===== config.mk =====
export PLATFORM = asap7
export DESIGN_NAME = motor_driver
export DESIGN_NICKNAME = d
export VERILOG_FILES = /design/src/rtl/motor_pkg.sv /design/src/rtl/motor_channel.sv /design/src/rtl/motor_driver.sv
export SDC_FILE = /design/constraint.sdc
export NUM_CORES = 1
export LEC_CHECK = 0
export BUFFER_PORTS_ARGS = -buffer_cell BUFx2_ASAP7_75t_R
export CAP_MARGIN = 40
export CORE_MARGIN = 1
export CORE_UTILIZATION = 25
export CORNER = WC
export DETAILED_ROUTE_END_ITERATION = 8
export PLACE_DENSITY = 0.49
export SLEW_MARGIN = 5
export SYNTH_ARGS = -nofsm -noshare
export SYNTH_HDL_FRONTEND = slang
export SYNTH_SLANG_ARGS = --single-unit

===== constraint.sdc =====
# times in ps, capacitances in fF
create_clock -name clk -period 2330 [get_ports clk]
set_input_delay 233 -clock clk [delete_from_list [all_inputs] [get_ports clk]]
set_output_delay 233 -clock clk [all_outputs]
set_load 0.5 [all_outputs]

===== src/rtl/motor_pkg.sv =====
// Shared types and constants for the motor driver: command encoding, the target table and channel states.
package motor_pkg;

  localparam int unsigned CMD_W  = 5;
  localparam int unsigned DUTY_W = 8;

  // Same one-hot encoding as the navigation FSM's motor_state bus
  typedef enum logic [CMD_W-1:0] {
    STOP    = 5'b00001,
    FORWARD = 5'b00010,
    RIGHT   = 5'b00100,
    LEFT    = 5'b01000,
    SPIN    = 5'b10000
  } motor_state_t;

  localparam int unsigned FULL_DUTY_DFLT = 200;
  localparam int unsigned TURN_DUTY_DFLT = 100;
  localparam int unsigned SPIN_DUTY_DFLT = 120;

  typedef enum logic [2:0] {IDLE, RAMP, RUN, BRAKE, DEAD} ch_state_t;

  typedef struct packed {
    logic [DUTY_W-1:0] duty;
    logic              dir;
  } ch_target_t;

  function automatic logic is_onehot(input logic [CMD_W-1:0] v);
    return (v != '0) && ((v & (v - CMD_W'(1))) == '0);
  endfunction

endpackage


===== src/rtl/motor_channel.sv =====
// One wheel: soft-start ramp, brake/dead-time direction reversal and glitch-free PWM comparator.
module motor_channel
  import motor_pkg::*;
#(
  parameter int unsigned RAMP_STEP     = 4,
  parameter int unsigned DEADTIME_CLKS = 50000
) (
  input  logic              clk,
  input  logic              reset,
  input  ch_target_t        tgt,
  input  logic              tick,
  input  logic [DUTY_W-1:0] pwm_cnt,
  input  logic              cnt_wrap,
  input  logic              force_stop,
  output logic [DUTY_W-1:0] duty,
  output logic              dir,
  output logic              pwm,
  output logic              active_c
);

  localparam int unsigned DEAD_W = (DEADTIME_CLKS > 1) ? $clog2(DEADTIME_CLKS) : 1;
  localparam logic [DUTY_W-1:0] STEP_MAX = DUTY_W'((RAMP_STEP > 255) ? 255 : RAMP_STEP);

  ch_state_t         state, state_nxt;
  logic [DUTY_W-1:0] duty_nxt, applied, goal_c, diff_c, step_c, slewed_c;
  logic [DEAD_W-1:0] dead_cnt, dead_cnt_nxt;
  logic              dir_nxt;

  // A pending reversal always slews toward zero first
  always_comb begin
    goal_c   = ((state == BRAKE) || (tgt.dir != dir)) ? '0 : tgt.duty;
    diff_c   = (goal_c > duty) ? (goal_c - duty) : (duty - goal_c);
    step_c   = (diff_c < STEP_MAX) ? diff_c : STEP_MAX;
    slewed_c = (goal_c > duty) ? (duty + step_c) : (duty - step_c);
  end

  always_comb begin
    state_nxt    = state;
    duty_nxt     = duty;
    dir_nxt      = dir;
    dead_cnt_nxt = dead_cnt;
    if (force_stop) begin
      state_nxt    = IDLE;
      duty_nxt     = '0;
      dead_cnt_nxt = '0;
    end else begin
      case (state)
        IDLE: begin
          if (tgt.duty != '0) begin
            dead_cnt_nxt = '0;
            state_nxt    = (tgt.dir != dir) ? DEAD : RAMP;
          end
        end
        RAMP: begin
          if (tick) duty_nxt = slewed_c;
          if (tgt.dir != dir)            state_nxt = BRAKE;
          else if (duty_nxt == tgt.duty) state_nxt = (tgt.duty == '0) ? IDLE : RUN;
        end
        RUN: begin
          if (tgt.dir != dir)        state_nxt = BRAKE;
          else if (tgt.duty != duty) state_nxt = RAMP;
        end
        BRAKE: begin
          if (tick) duty_nxt = slewed_c;
          if (duty_nxt == '0) begin
            dead_cnt_nxt = '0;
            state_nxt    = DEAD;
          end
        end
        DEAD: begin
          if (tgt.dir == dir) begin
            state_nxt = RAMP;
          end else if (dead_cnt == DEAD_W'(DEADTIME_CLKS - 1)) begin
            dir_nxt   = tgt.dir;
            state_nxt = RAMP;
          end else begin
            dead_cnt_nxt = dead_cnt + DEAD_W'(1);
          end
        end
        default: state_nxt = IDLE;
      endcase
    end
    active_c = (state_nxt == RAMP) || (state_nxt == BRAKE) || (state_nxt == DEAD);
  end

  always_ff @(posedge clk or negedge reset) begin
    if (!reset) begin
      state    <= IDLE;
      duty     <= '0;
      dir      <= 1'b1;
      dead_cnt <= '0;
      applied  <= '0;
      pwm      <= 1'b0;
    end else begin
      state    <= state_nxt;
      duty     <= duty_nxt;
      dir      <= dir_nxt;
      dead_cnt <= dead_cnt_nxt;
      // Comparator copy only follows duty at period start so pulses are never cut short
      if (force_stop)    applied <= '0;
      else if (cnt_wrap) applied <= duty;
      pwm <= !force_stop && (state_nxt != DEAD) && (pwm_cnt < applied);
    end
  end

endmodule


===== src/rtl/motor_driver.sv =====
// Motor command receiver: registers the one-hot command, decodes wheel targets, runs shared ramp/PWM timebases.
module motor_driver
  import motor_pkg::*;
#(
  parameter int unsigned PWM_PRESCALE  = 8,
  parameter int unsigned RAMP_CLKS     = 50000,
  parameter int unsigned RAMP_STEP     = 4,
  parameter int unsigned FULL_DUTY     = FULL_DUTY_DFLT,
  parameter int unsigned TURN_DUTY     = TURN_DUTY_DFLT,
  parameter int unsigned SPIN_DUTY     = SPIN_DUTY_DFLT,
  parameter int unsigned DEADTIME_CLKS = 50000
) (
  input  logic              clk,
  input  logic              reset,
  input  logic [CMD_W-1:0]  motor_state,
  output logic              pwm_l,
  output logic              pwm_r,
  output logic              dir_l,
  output logic              dir_r,
  output logic [DUTY_W-1:0] duty_l,
  output logic [DUTY_W-1:0] duty_r,
  output logic              cmd_fault,
  output logic              busy
);

  localparam int unsigned PRE_W  = (PWM_PRESCALE > 1) ? $clog2(PWM_PRESCALE) : 1;
  localparam int unsigned RAMP_W = (RAMP_CLKS > 1) ? $clog2(RAMP_CLKS) : 1;

  logic [CMD_W-1:0]  cmd_q;
  logic [PRE_W-1:0]  pre_cnt;
  logic [RAMP_W-1:0] ramp_cnt;
  logic [DUTY_W-1:0] pwm_cnt;
  logic              pwm_step_c, cnt_wrap_c, ramp_tick_c, force_stop_c;
  logic              active_l_c, active_r_c;
  ch_target_t        tgt_l_c, tgt_r_c;

  // Illegal commands act on the raw input so the stop lands on the registering edge
  assign force_stop_c = !is_onehot(motor_state);
  assign pwm_step_c   = (pre_cnt == PRE_W'(PWM_PRESCALE - 1));
  assign cnt_wrap_c   = pwm_step_c && (pwm_cnt == '1);
  assign ramp_tick_c  = (ramp_cnt == RAMP_W'(RAMP_CLKS - 1));

  always_ff @(posedge clk or negedge reset) begin
    if (!reset) begin
      cmd_q     <= CMD_W'(STOP);
      cmd_fault <= 1'b0;
      busy      <= 1'b0;
      pre_cnt   <= '0;
      ramp_cnt  <= '0;
      pwm_cnt   <= '0;
    end else begin
      cmd_q     <= motor_state;
      cmd_fault <= force_stop_c;
      busy      <= active_l_c | active_r_c;
      pre_cnt   <= pwm_step_c ? '0 : (pre_cnt + PRE_W'(1));
      ramp_cnt  <= ramp_tick_c ? '0 : (ramp_cnt + RAMP_W'(1));
      if (pwm_step_c) pwm_cnt <= pwm_cnt + DUTY_W'(1);
    end
  end

  // STOP and illegal codes target zero duty and keep the present direction
  always_comb begin
    tgt_l_c.duty = '0;
    tgt_l_c.dir  = dir_l;
    tgt_r_c.duty = '0;
    tgt_r_c.dir  = dir_r;
    case (cmd_q)
      FORWARD: begin
        tgt_l_c.duty = DUTY_W'(FULL_DUTY); tgt_l_c.dir = 1'b1;
        tgt_r_c.duty = DUTY_W'(FULL_DUTY); tgt_r_c.dir = 1'b1;
      end
      RIGHT: begin
        tgt_l_c.duty = DUTY_W'(FULL_DUTY); tgt_l_c.dir = 1'b1;
        tgt_r_c.duty = DUTY_W'(TURN_DUTY); tgt_r_c.dir = 1'b1;
      end
      LEFT: begin
        tgt_l_c.duty = DUTY_W'(TURN_DUTY); tgt_l_c.dir = 1'b1;
        tgt_r_c.duty = DUTY_W'(FULL_DUTY); tgt_r_c.dir = 1'b1;
      end
      SPIN: begin
        tgt_l_c.duty = DUTY_W'(SPIN_DUTY); tgt_l_c.dir = 1'b1;
        tgt_r_c.duty = DUTY_W'(SPIN_DUTY); tgt_r_c.dir = 1'b0;
      end
      default: ;
    endcase
  end

  motor_channel #(.RAMP_STEP(RAMP_STEP), .DEADTIME_CLKS(DEADTIME_CLKS)) u_left (
    .clk(clk), .reset(reset), .tgt(tgt_l_c), .tick(ramp_tick_c), .pwm_cnt(pwm_cnt),
    .cnt_wrap(cnt_wrap_c), .force_stop(force_stop_c),
    .duty(duty_l), .dir(dir_l), .pwm(pwm_l), .active_c(active_l_c)
  );

  motor_channel #(.RAMP_STEP(RAMP_STEP), .DEADTIME_CLKS(DEADTIME_CLKS)) u_right (
    .clk(clk), .reset(reset), .tgt(tgt_r_c), .tick(ramp_tick_c), .pwm_cnt(pwm_cnt),
    .cnt_wrap(cnt_wrap_c), .force_stop(force_stop_c),
    .duty(duty_r), .dir(dir_r), .pwm(pwm_r), .active_c(active_r_c)
  );

endmodule


==> impl_metrics.env, run 1 <==
export IMPL_status="finished, final reports clean"
export IMPL_postCtsResizedCells=0
export IMPL_whs_ps=87.1
export IMPL_path_clk_slew_ps=29
export IMPL_power_per_cell_area_mw_per_mm2=560
export IMPL_slew_headroom=0.242
export IMPL_synth_seq_cells=108
export IMPL_worstMarginPinSlew_ps=243
export IMPL_tns_ps=0
export IMPL_peakVddDrop_uv=285
export IMPL_leakage_nw=1570
export IMPL_place_inst=1215
export IMPL_clk_latency_ps=85
export IMPL_track_usage=0.0567
export IMPL_syn_to_final_growth_pct=5.94
export IMPL_io_buffers=28
export IMPL_cp_end_kind="register"
export IMPL_clock_skew_ps=6.18
export IMPL_clockBufferDepth=2
export IMPL_grt_pass1_vias=8055
export IMPL_cts_setup_buffers=0
export IMPL_tritoncts="done"
export IMPL_wl_mm=2.84
export IMPL_start_kind="register"
export IMPL_crit_fanout=17
export IMPL_synth_seq_area_share=0.317
export IMPL_finalCriticalPeriod_ps=1677
export IMPL_holdBufCountCts=0
export IMPL_pin_count=29
export IMPL_setup_viol=0
export IMPL_critPathKind="reg2reg"
export IMPL_wl_per_cell_um=2.31
export IMPL_first_pass_iters=4
export IMPL_fp_dieH_um=24.7
export IMPL_syn_inst=986
export IMPL_die_area_um2=611
export IMPL_root_buffer="BUFx8"
export IMPL_diodes=0
export IMPL_cts_sinks=108
export IMPL_grt_pass1_wl_mm=4.44
export IMPL_ys_flop_type="DFFASRHQNx1"
export IMPL_required_ps=2387
export IMPL_overflow=0
export IMPL_postRouteAntennaNets=0
export IMPL_synth_area_leader_cell="DFFASRHQNx1"
export IMPL_fill_cells=2302
export IMPL_cts_buffers=9
export IMPL_cp_arrival_ps=1733
export IMPL_drive_above_1_share=0.297
export IMPL_grt_setup_unrepaired="false"
export IMPL_timing_hold_violations_final=0
export IMPL_nNetsFinal=1073
export IMPL_avgSynthCellArea_um2=0.131
export IMPL_hp_class="reg2reg"
export IMPL_final_cells=1231
export IMPL_maxCapViolations=0
export IMPL_placementRows=83
export IMPL_layout_common_cells="DFFASRHQNx1, TIEHIx1, INVx1"
export IMPL_core_area_um2=508
export IMPL_syn_area_um2=129
export IMPL_synth_area_leaders="DFFASRHQNx1, NAND2x1, XNOR2x2, AO21x1, OA211x2"
export IMPL_synth_distinct_cells=56
export IMPL_grt_max_degree=65
export IMPL_fmax_ghz=0.596
export IMPL_post_route_period_util=0.720
export IMPL_dieWidth_um=24.7
export IMPL_drt_first_iter_violations=211
export IMPL_async_flop_share=1.00
export IMPL_vias_per_cell=7.35
export IMPL_start_util=0.254
export IMPL_vias=9045
export IMPL_netlist_area_leader_share=0.317
export IMPL_yosys_warnings=1
export IMPL_fin_util=0.269
export IMPL_routabilityCongestion=0.550
export IMPL_dpl_hpwl_mm=2.13
export IMPL_maxSlewViolCount=0
export IMPL_cts_max_level=3
export IMPL_drc=0
worst paths after layout:
kind	startpoint	endpoint	slack, ps	cells after the start
worst max-delay path	cmd_q[3]	u_left.dead_cnt[3]	653	27
worst min-delay path	ramp_cnt[0]	ramp_cnt[0]	87	0
worst max register to register	cmd_q[3]	u_left.dead_cnt[3]	653	27
worst min register to register	ramp_cnt[0]	ramp_cnt[0]	87	0
max in group asynchronous	reset	u_left.dir	1897	2
min in group asynchronous	reset	u_right.dead_cnt[3]	164	1
metrics by stage:
| stage | worst slack, ps | instance area (um^2) | power, W |
|---|---|---|---|
| 6_report | 653 | 137 | 0.0000766 |
| 4_1_cts | 665 | 137 | 0.0000776 |
| 3_3_place_gp | 690 | 134 | 0.0000476 |
| 5_1_grt | 595 | 137 | 0.0000802 |
| 3_5_place_dp | 670 | 134 | 0.0000476 |
| 2_1_floorplan | 896 | 134 | 0.0000457 |
critical path, cell delays in order, from the launching register on:
cell         delay (ps)
DFFASRHQNx1         171
INVx1                95
AND4x1               52
NOR3x1               99
AND3x1               73
AND2x2               42
FAx1                 35
AOI221x1             57
OA21x2               72
INVx4                36
AO211x2              42
AO221x2              50
OA211x2              67
NAND2x2              29
OAI21x1              23
FAx1                 55
INVx1                41
FAx1                 49
INVx1                33
OR4x2                69
AO21x1               43
XNOR2x2              49
AND5x1               71
NAND3x1              27
OAI22x1             106
AND3x2               75
AO21x1               33
AND3x2               40
synthesized netlist by cell type, drive strengths merged, types with 20 or more instances:
cell       number
OR3            52
OA211          47
NAND2          84
XNOR2          45
AND4           30
BUF            80
NOR2           29
OA21           20
AND3           62
AND2           57
OAI21          26
DFFASRHQN     108
INV           106
AO21           63
OR4            22
area by class of cell:
cell class | instances | area (um^2) | area share
multi-input combinational | 691 | 76.2 | 0.557
sequential | 108 | 40.9 | 0.299
tap | 166 | 4.84 | 0.0354
inverter | 106 | 4.72 | 0.0345
tie | 108 | 4.72 | 0.0345
timing repair buffer | 36 | 2.68 | 0.0196
clock buffer | 11 | 1.95 | 0.0143
clock inverter | 5 | 0.714 | 0.00522
power breakdown:
| part | internal [W] | switching [W] |
|---|---|---|
| registers | 0.0000250 | 0.000000684 |
| clock network | 0.0000139 | 0.0000157 |
| logic | 0.00000836 | 0.0000114 |
cells by family after synthesis:
logic type	after synthesis	share of synthesized area
AOI/OAI and AO/OA	223	0.204
buffers and inverters	186	0.0923
adders and majority gates	23	0.0268
other	1	0.000339
xor gates and xnor gates	63	0.0788
and+or+nand+nor	382	0.281
DFF	108	0.317
metal layers:
layer  global-route usage  routed length, um  vias up
M2                  0.142               1270     5235
M4                 0.0145                174       38
M6                      0                  0        0
M3                  0.109               1350      347
M1                      -                  -     3425
M5                 0.0112                 48        0
M7                      0                  0        -
state kept, by name (all words and copies together) (netlist names), 3 cells and up:
register	cells
u_left.duty	8
u_left.applied	8
u_left.dead_cnt	16
u_right.applied	8
u_right.state	3
u_right.duty	8
cmd_q	5
ramp_cnt	16
pre_cnt	3
pwm_cnt	8
u_right.dead_cnt	16
u_left.state	3
(Power assumes the default switching activity.)
==> run 2: changes to the inputs <==
--- a/config.mk
+++ b/config.mk
@@ -5,6 +5,7 @@
 export SDC_FILE = /design/constraint.sdc
 export NUM_CORES = 1
 export LEC_CHECK = 0
+export ABC_AREA = 1
 export BUFFER_PORTS_ARGS = -buffer_cell BUFx2_ASAP7_75t_R
 export CAP_MARGIN = 40
 export CORE_MARGIN = 1
==> constraint.sdc (replaced) <==
# times in ps, capacitances in fF
create_clock -name clk -period 1585 [get_ports clk]
set_input_delay 158.5 -clock clk [delete_from_list [all_inputs] [get_ports clk]]
set_output_delay 158.5 -clock clk [all_outputs]
set_load 0.5 [all_outputs]
==> impl_metrics.env, run 2 <==
export IMPL_status="finished, final reports clean"
export IMPL_largestRegisters="ramp_cnt (16), u_left.dead_cnt (16), u_right.dead_cnt (16)"
export IMPL_root_buffer="BUFx8"
export IMPL_overflow=0
export IMPL_cts_buffers=9
export IMPL_async_flop_share=1.00
export IMPL_synth_compound_area_share=0.216
export IMPL_wl_per_cell_um=2.09
export IMPL_netlist_area_leader_share=0.314
export IMPL_postRouteAntennaNets=0
export IMPL_drt_first_iter_violations=141
export IMPL_dieWidth_um=24.8
export IMPL_avgSynthCellArea_um2=0.127
export IMPL_diodes=0
export IMPL_synth_area_leader_cell="DFFASRHQNx1"
export IMPL_synth_simple_area_share=0.298
export IMPL_fmax_ghz=0.659
export IMPL_power_per_cell_area_mw_per_mm2=809
export IMPL_p_comb_frac=0.291
export IMPL_slowest_delay_ps=127
export IMPL_synthTopCellsByCount="INVx1, DFFASRHQNx1, NOR2x1, NAND2x1, OAI21x1"
export IMPL_fp_dieH_um=24.8
export IMPL_ys_flop_type="DFFASRHQNx1"
export IMPL_setup_viol=0
export IMPL_clock_skew_ps=6.44
export IMPL_post_route_period_util=0.957
export IMPL_clockBufferDepth=2
export IMPL_swShare=0.405
export IMPL_regToRegStartpoint="cmd_q[1]"
export IMPL_cp_depth=36
export IMPL_routabilityCongestion=0.565
export IMPL_r2r_end="u_left.dead_cnt[14]"
export IMPL_tns_ps=0
export IMPL_holdBufCountCts=0
export IMPL_synthAdderAreaFrac=0.0124
export IMPL_grt_pass1_vias=8185
export IMPL_clk_latency_ps=89
export IMPL_crit_fanout=12
export IMPL_rr_worst_depth=36
export IMPL_maxCapViolations=0
export IMPL_hp_class="in2reg"
export IMPL_place_ws_ps=23.3
export IMPL_intPower_w=0.0000678
export IMPL_placementRows=84
export IMPL_drc=0
export IMPL_syn_area_um2=130
export IMPL_worstHoldStart="motor_state[3]"
export IMPL_yosysMostFrequentCell="INVx1"
export IMPL_grt_setup_unrepaired="false"
export IMPL_io_buffers=28
export IMPL_crit_family="simple AND/OR/NAND/NOR gates"
export IMPL_tritoncts="done"
export IMPL_hold_end="cmd_q[3]"
export IMPL_yosys_warnings=1
export IMPL_postCtsResizedCells=0
export IMPL_p_seq_frac=0.318
export IMPL_leakage_nw=1630
export IMPL_clkPwrFrac=0.391
export IMPL_layout_common_cells="INVx1, DFFASRHQNx1, TIEHIx1"
export IMPL_timing_hold_violations_final=0
export IMPL_track_usage=0.0560
export IMPL_cts_sinks=108
export IMPL_grt_pass1_wl_mm=4.35
export IMPL_syn_inst=1028
export IMPL_cp_arrival_ps=1575
export IMPL_start_kind="register"
export IMPL_hold_depth=1
export IMPL_synth_area_leaders="DFFASRHQNx1, XOR2x2, NOR2x1, OAI21x1, INVx1"
export IMPL_synth_seq_cells=108
export IMPL_cts_max_level=3
export IMPL_cp_num_buf_inv=8
export IMPL_path_clk_slew_ps=33
export IMPL_peakVddDrop_uv=402
export IMPL_die_area_um2=616
export IMPL_required_ps=1644
export IMPL_pin_count=29
export IMPL_synth_seq_area_share=0.314
export IMPL_switchingPower_w=0.0000472
export IMPL_final_common_cell="INVx1"
export IMPL_synth_distinct_cells=46
export IMPL_core_area_um2=517
export IMPL_setup_ws_ps=68.6
export IMPL_grt_max_degree=67
export IMPL_worstMarginPinSlew_ps=261
export IMPL_synth_comb_area_leader="simple AND/OR/NAND/NOR gates"
export IMPL_cpMaxStageDelayCell="DFFASRHQNx1"
export IMPL_r2r_slack_ps=69
export IMPL_first_pass_iters=3
export IMPL_cts_setup_buffers=0
export IMPL_drive_above_1_share=0.231
export IMPL_maxSlewViolCount=0
export IMPL_vias=9004
export IMPL_nNetsFinal=1182
export IMPL_start_util=0.252
export IMPL_finalCriticalPeriod_ps=1516
export IMPL_critPathKind="reg2reg"
export IMPL_syn_to_final_growth_pct=10.7
export IMPL_wl_mm=2.81
export IMPL_dpl_hpwl_mm=2.16
export IMPL_slew_headroom=0.184
export IMPL_synthXorXnorAreaFrac=0.0741
export IMPL_cp_end_kind="register"
export IMPL_cp_common_cell="NAND2x2"
export IMPL_vias_per_cell=6.71
==> run 2: cell count changes after synthesis, sizes merged, moves of 23 or more <==
cell   change
AOI21     +30
NOR2      +80
OR3       -38
OAI21     +47
BUF       -57
INV       +82
NAND2     +33
OA211     -43
AO22      +23
XOR2      +39
XNOR2     -42
==> run 2: power groups by stage <==
stage	Sequential [W]	Combinational (W)	Clock, W
after global routing	0.0000370	0.0000359	0.0000490
after global placement	0.0000381	0.0000331	0
final	0.0000370	0.0000339	0.0000456
after detailed placement	0.0000381	0.0000332	0
after CTS	0.0000370	0.0000333	0.0000472
after floorplan	0.0000381	0.0000297	0
==> run 2: worst max path at each step <==
| stage | start | end | slack, ps |
|---|---|---|---|
| final | cmd_q[1] | u_left.dead_cnt[14] | 69 |
| after global routing | cmd_q[1] | u_left.dead_cnt[0] | 4 |
| after CTS | cmd_q[1] | u_left.dead_cnt[11] | 16 |
| after detailed placement | cmd_q[1] | u_left.dead_cnt[11] | 23 |
| after global placement | cmd_q[1] | u_left.dead_cnt[11] | 48 |
| after floorplan | cmd_q[1] | u_left.dead_cnt[11] | 178 |
==> run 2: per-stage QoR <==
step | util | total power, W | area, um^2 | cells | hold slack (ps)
3_5_place_dp | 0.271 | 0.0000713 | 140 | 1314 | 81.1
4_1_cts | 0.277 | 0.000118 | 143 | 1330 | 68.5
3_3_place_gp | 0.271 | 0.0000712 | 140 | 1313 | 79.0
2_1_floorplan | - | 0.0000677 | 135 | 1135 | 76.6
6_report | 0.279 | 0.000117 | 144 | 1342 | 73.9
5_1_grt | 0.279 | 0.000122 | 144 | 1342 | 67.0
==> run 2: cells by family (layout without fill, tap and decap cells) <==
kind of cell,Yosys count,in the layout
AND/OR/NAND/NOR,390,390
other,1,108
XOR/XNOR,60,60
adder cells (fa/ha/maj),9,9
AO/OA/AOI/OAI,249,250
flip-flops,108,108
buffers and inverters,211,249
==> run 2: cell type report <==
cell class / count / area [um^2]
timing repair buffer: 45 / 3.59
multi-input combinational: 709 / 78.4
tie: 108 / 4.72
inverter: 188 / 8.47
tap: 168 / 4.90
clock buffer: 10 / 1.75
fill: 2408 / 373
clock inverter: 6 / 1.37
sequential: 108 / 40.9
==> run 2: per-layer routing <==
metal	global-route usage	wire length, um	share of wire	vias up
M6	0	0	0	0
M4	0.0160	172	0.061	42
M3	0.113	1370	0.49	340
M5	0.00879	34	0.012	0
M2	0.134	1230	0.44	5146
M1	-	-	-	3476
M7	0	0	0	-
==> run 3: changes to the inputs <==
--- a/config.mk
+++ b/config.mk
@@ -5,7 +5,6 @@
 export SDC_FILE = /design/constraint.sdc
 export NUM_CORES = 1
 export LEC_CHECK = 0
-export ABC_AREA = 1
 export BUFFER_PORTS_ARGS = -buffer_cell BUFx2_ASAP7_75t_R
 export CAP_MARGIN = 40
 export CORE_MARGIN = 1
==> impl_metrics.env, run 3 (synthesis results as in run 1) <==
export IMPL_nNetsFinal=1086
export IMPL_tns_ps=0
export IMPL_peakVddDrop_uv=415
export IMPL_core_area_um2=508
export IMPL_fp_dieH_um=24.7
export IMPL_placementRows=83
export IMPL_drt_first_iter_violations=231
export IMPL_m2_length_mm=1.29
export IMPL_post_route_period_util=0.947
export IMPL_clk_latency_ps=86
export IMPL_drc=0
export IMPL_hp_class="in2reg"
export IMPL_pin_count=29
export IMPL_dieWidth_um=24.7
export IMPL_layout_common_cells="DFFASRHQNx1, TIEHIx1, INVx1"
export IMPL_wl_mm=2.92
export IMPL_holdBufCountCts=0
export IMPL_wl_m3_mm=1.40
export IMPL_slew_headroom=0.240
export IMPL_grt_pass1_wl_mm=4.49
export IMPL_cts_sinks=108
export IMPL_drive_above_1_share=0.305
export IMPL_maxCapViolations=0
export IMPL_timing_hold_violations_final=0
export IMPL_grt_pass1_vias=8072
export IMPL_fin_util=0.271
export IMPL_status="finished, final reports clean"
export IMPL_cp_end_kind="register"
export IMPL_finalCriticalPeriod_ps=1501
export IMPL_tritoncts="done"
export IMPL_first_pass_iters=4
export IMPL_cts_max_level=3
export IMPL_grt_max_degree=64
export IMPL_grt_setup_unrepaired="false"
export IMPL_use_m4=0.0199
export IMPL_cpMaxStageDelayCell="DFFASRHQNx1"
export IMPL_cts_buffers=9
export IMPL_vias_per_cell=7.40
export IMPL_postRouteAntennaNets=0
export IMPL_vias=9200
export IMPL_whs_ps=76.0
export IMPL_io_buffers=28
export IMPL_clkPwrFrac=0.382
export IMPL_root_buffer="BUFx8"
export IMPL_slowest_delay_ps=143
export IMPL_largestRegisters="ramp_cnt (16), u_left.dead_cnt (16), u_right.dead_cnt (16)"
export IMPL_switchingPower_w=0.0000417
export IMPL_fill_cells=2368
export IMPL_maxSlewViolCount=0
export IMPL_syn_to_final_growth_pct=6.80
export IMPL_cp_arrival_ps=1558
export IMPL_start_util=0.254
export IMPL_leakage_nw=1590
export IMPL_dpl_hpwl_mm=2.15
export IMPL_p_seq_frac=0.337
export IMPL_power_per_cell_area_mw_per_mm2=810
export IMPL_required_ps=1642
export IMPL_m4_length_um=211
export IMPL_rr_worst_depth=27
export IMPL_clock_skew_ps=5.84
export IMPL_wl_per_cell_um=2.35
export IMPL_hold_depth=1
export IMPL_crit_fanout=12
export IMPL_swShare=0.373
export IMPL_critPathKind="reg2reg"
export IMPL_overflow=0
export IMPL_setup_viol=0
export IMPL_grt_use_m2=0.144
export IMPL_start_kind="register"
export IMPL_grt_busiest_layer="M2"
export IMPL_fmax_ghz=0.666
export IMPL_intPower_w=0.0000684
export IMPL_track_usage=0.0577
export IMPL_p_comb_frac=0.281
export IMPL_worstMarginPinSlew_ps=243
export IMPL_use_m3=0.111
export IMPL_cp_common_cell="FAx1"
export IMPL_diodes=0
export IMPL_path_clk_slew_ps=31
export IMPL_clockBufferDepth=2
export IMPL_postCtsResizedCells=0
export IMPL_routabilityCongestion=0.557
export IMPL_die_area_um2=611
export IMPL_power_total_w=0.000112
[run 3: cell types whose count changed in the layout (fill, tap and decap cells not counted), moves of 27 or more]
cell	change
AOI21x1	-30
INVx1	-73
NAND2x2	-27
NOR2x1	-70
OA211x2	+42
OAI21x1	-47
OR3x1	+40
XNOR2x2	+39
XOR2x2	-39
[run 3: through the flow]
stage                     instance area, um^2  cells  worst slack (ps)
after floorplan                           134   1093               151
after global placement                    135   1224              59.6
after detailed placement                  135   1224              49.5
after CTS                                 138   1239              42.9
after global routing                      138   1243              37.0
final                                     138   1243              84.4
[run 3: final timing paths]
| path | slack [ps] | from | end |
|---|---|---|---|
| setup reg to reg | 84 | cmd_q[1] | u_left.dead_cnt[15] |
| hold reg to reg | 88 | ramp_cnt[0] | ramp_cnt[0] |
| min in group asynchronous | 89 | reset | u_right.dead_cnt[1] |
| hold / removal | 76 | motor_state[3] | cmd_q[3] |
| max in group asynchronous | 1207 | reset | u_right.dir |
| setup / recovery | 84 | cmd_q[1] | u_left.dead_cnt[15] |
[run 3: power by group through the flow]
stage                     sequential [W]  combinational [W]  clock [W]
after floorplan                0.0000383          0.0000281          0
after global placement         0.0000386          0.0000310          0
after detailed placement       0.0000386          0.0000310          0
after CTS                      0.0000376          0.0000311  0.0000444
after global routing           0.0000376          0.0000330  0.0000463
final                          0.0000376          0.0000314  0.0000427
[run 3: layout make-up]
class                      instances  area, um^2  area share
tie                              108        4.72      0.0342
clock buffer                      10        1.78      0.0129
multi-input combinational        691        76.2       0.553
inverter                         106        4.72      0.0342
clock inverter                     5       0.962     0.00698
tap                              166        4.84      0.0351
sequential                       108        40.9       0.297
timing repair buffer              49        3.72      0.0270
[run 3: worst max-delay path, delay by kind of cell, from the launching register on]
family                   cells  cell delay (ps)
AO/OA/AOI/OAI                8              386
flip-flops                   1              143
adder cells (fa/ha/maj)      3              146
AND/OR/NAND/NOR              9              467
buffers and inverters        4              159
XOR/XNOR                     3              163
[run 3: routing by layer]
layer | part of all wire | vias to the layer above
M4 | 0.072 | 30
M5 | 0.0089 | 0
M1 | - | 3452
M6 | 0 | 0
M2 | 0.44 | 5336
M7 | 0 | -
M3 | 0.48 | 382
[run 3: what timing repair did]
action / CTS / global route
setup endpoints to repair: 0 / 9
hold endpoints to repair: 0 / 0
setup buffers: 0 / 4
